--- src/rtl/wb_regfile_pkg.sv ---
// Shared constants, writeback-select encoding and record types for wb_regfile.
// Trace records are only consumed when WB_TRACE_EN is defined.
package wb_regfile_pkg;

  localparam int XLEN  = 32;
  localparam int NREGS = 32;
  localparam int RETW  = 64;
  localparam int AW    = $clog2(NREGS);

  localparam logic [AW-1:0] REG_ZERO = 5'd0;

  typedef enum logic {
    WB_SEL_ALU = 1'b0,
    WB_SEL_MEM = 1'b1
  } wbSel_e;

  // Single write port request into the register array.
  typedef struct packed {
    logic            we;
    logic [AW-1:0]   addr;
    logic [XLEN-1:0] data;
  } wrReq_t;

  // One retired instruction as seen by the trace port.
  typedef struct packed {
    logic [31:0]     instr;
    logic [AW-1:0]   rd;
    logic [XLEN-1:0] value;
  } traceRec_t;

  function automatic logic [XLEN-1:0] wbSelect(input wbSel_e sel,
                                               input logic [XLEN-1:0] aluVal,
                                               input logic [XLEN-1:0] memVal);
    return (sel == WB_SEL_MEM) ? memVal : aluVal;
  endfunction

endpackage

--- src/rtl/wb_regfile_2r1w.sv ---
// regfile_2r1w: NR x DW storage, one write port, NRD combinational read ports
// with same-cycle write-to-read bypass. Entry 0 is never written and reads 0.
module regfile_2r1w
  import wb_regfile_pkg::*;
#(
  parameter int DW  = XLEN,
  parameter int NR  = NREGS,
  parameter int NRD = 2
) (
  input  logic                          clk,
  input  logic                          rst,
  input  wrReq_t                        wrReq,
  input  logic [NRD-1:0][AW-1:0]        rdAddr,
  output logic [NRD-1:0][DW-1:0]        rdData
);

  logic [DW-1:0] regs [NR];

  // Storage update: synchronous clear on reset, otherwise single qualified write.
  always_ff @(posedge clk) begin
    if (!rst) begin
      for (int i = 0; i < NR; i++) regs[i] <= '0;
    end else if (wrReq.we && (wrReq.addr != REG_ZERO)) begin
      regs[wrReq.addr] <= wrReq.data;
    end
  end

  // Per-port read: x0 forced to zero, then bypass of the in-flight write, then storage.
  for (genvar p = 0; p < NRD; p++) begin : gRd
    assign rdData[p] = (rdAddr[p] == REG_ZERO)                 ? '0          :
                       (wrReq.we && (rdAddr[p] == wrReq.addr)) ? wrReq.data  :
                                                                 regs[rdAddr[p]];
  end

endmodule

--- src/rtl/wb_regfile.sv ---
// wb_regfile: writeback mux, write qualifier, 32x32 register file with two
// bypassed read ports and a 64-bit retired-instruction counter.
// Optional trace port enabled by defining WB_TRACE_EN.
module wb_regfile
  import wb_regfile_pkg::*;
(
  input  logic            clk,
  input  logic            rst,
  input  logic            en,
  input  logic            wb_valid,
  input  logic [XLEN-1:0] wb_alu_out,
  input  logic [XLEN-1:0] wb_data_out,
  input  logic [4:0]      wb_rd,
  input  logic            wb_reg_write,
  input  logic            wb_mem_to_reg,
  input  logic [4:0]      rs1_addr,
  input  logic [4:0]      rs2_addr,
  output logic [XLEN-1:0] rs1_data,
  output logic [XLEN-1:0] rs2_data,
  output logic [XLEN-1:0] wb_value,
`ifdef WB_TRACE_EN
  input  logic [31:0]     wb_instr,
  output logic            trace_valid,
  output logic [31:0]     trace_instr,
  output logic [4:0]      trace_rd,
  output logic [XLEN-1:0] trace_value,
`endif
  output logic [RETW-1:0] retire_count
);

  logic                     retire;
  logic                     we;
  wrReq_t                   wrReq;
  logic [1:0][AW-1:0]       rdAddr;
  logic [1:0][XLEN-1:0]     rdData;
  logic [RETW-1:0]          retireCnt;

  // Writeback value is exported unconditionally for EX forwarding.
  assign wb_value = wbSelect(wbSel_e'(wb_mem_to_reg), wb_alu_out, wb_data_out);

  // A stalled slot or a bubble never writes, counts, or bypasses.
  assign retire = en & wb_valid;
  assign we     = retire & wb_reg_write & (wb_rd != REG_ZERO);

  assign wrReq  = '{we: we, addr: wb_rd, data: wb_value};
  assign rdAddr = {rs2_addr, rs1_addr};

  regfile_2r1w #(.DW(XLEN), .NR(NREGS), .NRD(2)) uRf (
    .clk    (clk),
    .rst    (rst),
    .wrReq  (wrReq),
    .rdAddr (rdAddr),
    .rdData (rdData)
  );

  assign rs1_data = rdData[0];
  assign rs2_data = rdData[1];

  // Retire counter: one per valid, non-stalled slot; wraps silently.
  always_ff @(posedge clk) begin
    if (!rst)        retireCnt <= '0;
    else if (retire) retireCnt <= retireCnt + 1'b1;
  end

  assign retire_count = retireCnt;

`ifdef WB_TRACE_EN
  localparam int STAGES = 1;

  logic [STAGES:0] vld_pipe;
  traceRec_t       traceQ;

  assign vld_pipe[0] = retire;

  // Trace record capture: rd/value zeroed when the retiring slot did not write.
  always_ff @(posedge clk) begin
    if (!rst) begin
      vld_pipe[STAGES:1] <= '0;
      traceQ             <= '0;
    end else begin
      vld_pipe[STAGES:1] <= vld_pipe[STAGES-1:0];
      if (retire) begin
        traceQ.instr <= wb_instr;
        traceQ.rd    <= we ? wb_rd    : REG_ZERO;
        traceQ.value <= we ? wb_value : '0;
      end
    end
  end

  assign trace_valid = vld_pipe[STAGES];
  assign trace_instr = traceQ.instr;
  assign trace_rd    = traceQ.rd;
  assign trace_value = traceQ.value;
`endif

endmodule

--- config.mk ---
export PLATFORM = ihp-sg13g2
export DESIGN_NAME = wb_regfile
export DESIGN_NICKNAME = d
export VERILOG_FILES = /design/src/rtl/wb_regfile_pkg.sv /design/src/rtl/wb_regfile_2r1w.sv /design/src/rtl/wb_regfile.sv
export SDC_FILE = /design/constraint.sdc
export NUM_CORES = 2
export LEC_CHECK = 0
export CAP_MARGIN = 30
export CORE_MARGIN = 25
export CORE_UTILIZATION = 55
export DETAILED_ROUTE_END_ITERATION = 7
export DONT_BUFFER_PORTS = 1
export HOLD_SLACK_MARGIN = 0.12
export PLACE_DENSITY = 0.71
export SLEW_MARGIN = 20
export SYNTH_ARGS = -nofsm -noshare
export SYNTH_HDL_FRONTEND = slang
export SYNTH_SLANG_ARGS = --single-unit
--- constraint.sdc ---
create_clock -name clk -period 3.55 [get_ports clk]
set_input_delay 1.065 -clock clk [delete_from_list [all_inputs] [get_ports clk]]
set_output_delay 1.065 -clock clk [all_outputs]
set_load 0.03 [all_outputs]
== Word level (Yosys, flattened, before mapping) ==
Memories as Yosys holds them, arrays and structs flattened.
Cells that the tools add are included.

* Flip-flop bits (word level): 64
* RAM bits: 1024
* Bits of input ports: 85
* Output and inout bits: 160
* Memories kept: 1

* Add/sub/neg operators: 1
* Equal/unequal tests: 2
* Mux-type cells: 12
* Bitwise logic cells: 3
* Reductions and logical operators: 7

{| class="wikitable"
|+ Memories
! memory !! depth !! bits a word !! rd ports !! clocked after Yosys merged registers in !! wr ports !! RTL line !! source
|-
| uRf.regs || 32 || 32 || 2 || 0 || 32 || wb_regfile_2r1w.sv:17 || <nowiki>logic [DW-1:0] regs [NR];</nowiki>
|}

{| class="wikitable"
|+ Operators with widths
! cell !! number
|-
| $mux W32 || 6
|-
| $add A64 B1 Y64 const B || 1
|-
| $reduce_or A32 Y1 || 1
|-
| $eq A5 B5 Y1 || 2
|-
| $logic_not A5 Y1 || 2
|-
| $mux W1 || 5
|-
| $mux W5 || 1
|-
| $reduce_bool A5 Y1 || 1
|-
| $and A1 B1 Y1 || 3
|-
| $logic_and A1 B1 Y1 || 3
|}

== Depth between registers and ports, before layout ==
* Word-level depth: 9
* Depth in mapped cells: 10

== By module ==
A second synthesis with hierarchy kept.

* Cells, all modules: 6608
* Area, all modules: 117465.4 sq um

{| class="wikitable"
|+ By module, submodules not included
! module !! times used !! cells each !! area each (sq um) !! seq. area each (sq um)
|-
| regfile_2r1w || 1 || 6202 || 110608.7 || 48596.9
|-
| wb_regfile || 1 || 406 || 6856.6 || 3135.3
|}

== Worst setup path after synthesis ==
Ideal clock, no wire load.

* Kind: in2out
* From: input rs1_addr[2]
* To: output rs1_data[26]
* Arrival: 2.334 ns
* Required time: 2.485 ns
* Setup slack: 0.151 ns
* Stages: 9
* Buffers on the path: 4
* Path through: buf_2 buf_2 buf_4 buf_2 nor2b_1 a221oi_1 nor3_1 a221oi_1 a221oi_1

* Cells in the longest elaborated chain, start to end: 4
* Elaborated cells between the ends (all ways): 6

{| class="wikitable"
|+ Ends and longest elaborated chain
! element !! RTL line !! source
|-
| start, declared || wb_regfile.sv:16 || <nowiki>input logic [4:0] rs1_addr,</nowiki>
|-
| branches (longest 3 deep; another with $mem_v2 Z32 W32) || -- ||
|-
| $mux W32 * || wb_regfile_2r1w.sv:30 || <nowiki>assign rdData[p] = (rdAddr[p] == REG_ZERO) ? '0 :</nowiki>
|-
| end, declared || wb_regfile.sv:18 || <nowiki>output logic [XLEN-1:0] rs1_data,</nowiki>
|}

Mark *: on every way between the ends.

== Worst setup path after layout ==
* From: input rs1_addr[1]
* To: output rs1_data[3]

The elaborated chain is that of the path after synthesis.

==> out/qor.yml <==
status: "finished with violations"
violations: "max-fanout violations, negative setup slack"
dr_wl_metal4_mm: 27.18
drive_gt1_share_pct: 9.628
via_count: 52344
dp_slack_ps: -796.9
nWellTaps: 0
core-area_mm2: 0.1928
timing_worst_setup_path_type: "in -> out"
peakVddDrop_mv: 9.805
viasPerCell: 7.325
syn_area_mm2: 0.1067
drtAntennaViolNets: 0
fp.dieW_um: 490.4
grt.total_usage_pct: 15.34
ys_seq_elements: 1056
portBuffers: 0
path_max_fanout: 137
reg2reg_slack_ps: 1520
nets: 7229
cp.depth: 10
crit_required_ps: 2480
gr-total-overflow: 0
cts_tree: "built"
maxCapViolations: 0
firstDrtPassIters: 5
critical_path_buf_inv_count: 5
clock-skew-final_ps: 11.29
r2r_end: "retire_count[63]$_SDFFE_PN0P_"
synthToLayoutAreaGrowth_pct: 20.43
finalWirelength_mm: 302.1
setup_viol: 8
min_from: "uRf.regs[28][6]$_SDFFCE_PN0P_"
cts_inserted_buffers: 181
clockRootBuffer: "buf_16"
yosysWarningCount: 1
tightest_slew_ps: 695.6
timing.setup.tns_ps: -376.5
fin_crit_sh_pct: 102.2
slowest_stage: "a22oi_1"
gp_congestion: 0.5478
dr_wl_metal3_mm: 135.2
rsz0062_at_grt: "true"
grt_pass1_wl_mm: 422.0
synthCells: 5598
whs_path_depth: 2
postSynthAreaPerCell_um2: 19.06
cts-htree-levels: 5
period_needed_ps: 3627
detail_route.wl_per_cell_um: 42.28
clockBufferDepth: 4
clk_latency_ps: 420
die_area_mm2: 0.2405
arrival_ps: 2560
post-route-util_pct: 66.64
die_h_um: 490.4
power.density_mw_per_mm2: 230.4
hp-class: "reg -> reg"
r2r_cells: 6
slowest_delay_ps: 310
p_leak_nw: 4943
fillers: 8702
setup.worst_path.end_class: "output port"
n_antenna_cell: 0
rows: 116
yosysUniqueCellTypes: 33
layout_setup_ws_ps: -77.19
slew_headroom_pct: 72.26
hold_ws_ps: 297.0
drtIter0Drc: 4716
start_kind: "input pin"
whs_endpoint: "uRf.regs[28][6]$_SDFFCE_PN0P_"
drv_fanout: 8
start_util_pct: 55.33
grt_max_degree: 319
path_cells: "inv_1 -> buf_8 -> nor2_1 -> a22oi_1 -> buf_2 -> nand2_1 -> a21oi_1 -> a22oi_1 -> buf_8 -> buf_16"
grt_pass1_vias: 49318
hold_viol: 0
numClockSinks: 1056
design.portCount: 245
drt-metal2-wl_mm: 138.8
drv_slew: 0
ys_seq_area_share_pct: 48.49
r2r_start: "retire_count[39]$_SDFFE_PN0P_"
antenna_found_initial: 3
clk_pin_slew_ps: 20
hpwl_mm: 213.6
drc: 0
fmax_mhz: 275.7
cp_top_family: "buffers and inverters"
logic make-up (layout without fill, tap and decap cells):
| kind of cell | Yosys count | after routing | synth area share [%] |
|---|---|---|---|
| AOI/OAI and AO/OA | 1392 | 1392 | 12.53 |
| xor gates and xnor gates | 67 | 67 | 0.9117 |
| buffers and inverters | 819 | 1312 | 6.524 |
| DFF | 1056 | 1056 | 48.49 |
| muxes | 541 | 541 | 17.12 |
| other | 1 | 1056 | 0.006803 |
| and+or+nand+nor | 1722 | 1722 | 14.42 |
area by class of cell:
cell class | instances | area (um^2) | share of cell area [%]
tie cells | 1056 | 7664 | 5.966
inverters | 53 | 288.5 | 0.2246
clock buffers | 185 | 8392 | 6.532
flip-flops and latches | 1056 | 51730 | 40.27
repair buffers | 1074 | 11600 | 9.030
multi-input cells | 3722 | 48790 | 37.98
per-stage QoR:
stage | power, mW | std cells | cell area (um^2)
floorplan | 17.67 | 6653 | 114300
global placement | 18.15 | 6916 | 117600
detailed placement | 18.16 | 6916 | 117600
CTS | 29.48 | 7112 | 127300
global route | 30.14 | 7146 | 128500
finish | 29.60 | 7146 | 128500
worst max path at each step:
stage,start,end,slack [ps]
finish,rs1_addr[1],rs1_data[3],-80
global route,rs1_addr[2],rs1_data[25],-780
floorplan,rs1_addr[2],rs1_data[26],150
detailed placement,rs1_addr[0],rs1_data[6],-800
global placement,rs1_addr[0],rs1_data[6],-760
CTS,rs1_addr[0],rs1_data[27],-690
metal layers:
layer	vias up	track usage (%)	share of wire, %
Metal1	24112	-	-
Metal2	25209	36.15	46
Metal3	2949	24.75	45
Metal4	74	1.534	9.0
Metal5	-	0.09618	0.34
placed cells by master, fill, tap and decap left out, types with 38 or more instances in the layout:
cell / instances
nand2_1: 105
nor2b_1: 73
buf_4: 77
nor2_1: 164
mux4_1: 423
dfrbpq_1: 1056
a21oi_1: 61
a22oi_1: 85
inv_1: 53
buf_16: 209
buf_8: 127
mux2_1: 115
buf_1: 703
buf_2: 143
o21ai_1: 1110
nand3_1: 1058
nor4_2: 38
a221oi_1: 105
nand2b_1: 71
tiehi: 1056
cell usage after synthesis, drive strengths merged:
cell type  instances  area (um^2)
a21o               4        50.80
mux4             423        16120
nand2            125        910.8
nand3b             3        38.10
a21oi             88        798.3
nand3           1058         9598
buf              766         6672
and3              10        127.0
xnor2             32        464.5
o21ai           1110        10070
and2              28        254.0
mux2             118         2141
dfrbpq          1056        51730
xor2              35        508.0
a22oi             85        922.1
or3                3        38.10
or2               29        263.1
nand2b            74        671.3
tiehi              1        7.258
nor2b             80        725.8
a221oi           105         1524
nor4              43        511.7
inv               53        288.5
and4               8        116.1
nor2             176         1277
or4                4        58.06
nand4             31        337.5
nor3              50        453.6
worst register-to-register path, stage by stage, from the launching register on:
cell and delay, ps:
dfrbpq_1 320, nand3_1 270, nor4_2 360, nand4_1 370, nor4_2 260, nand3_1 170, mux2_1 160
power by group:
group	internal [mW]	switching, mW
clock	7.59	3.89
sequential	16.2	0.0142
combinational	0.929	1.02
total	24.7	4.93
flip-flops by register name, indices dropped and copies added, names as in the netlist:
name / cells
uRf.regs: 992
retire_count: 64
what timing repair did:
item,in CTS,in global routing
hold buffers,0,0
setup buffers,21,36
pin swaps,96,118
cloned,0,9
resized for setup,131,113
endpoints found under the setup margin,64,64
Power figures use the tool's default switching activity.
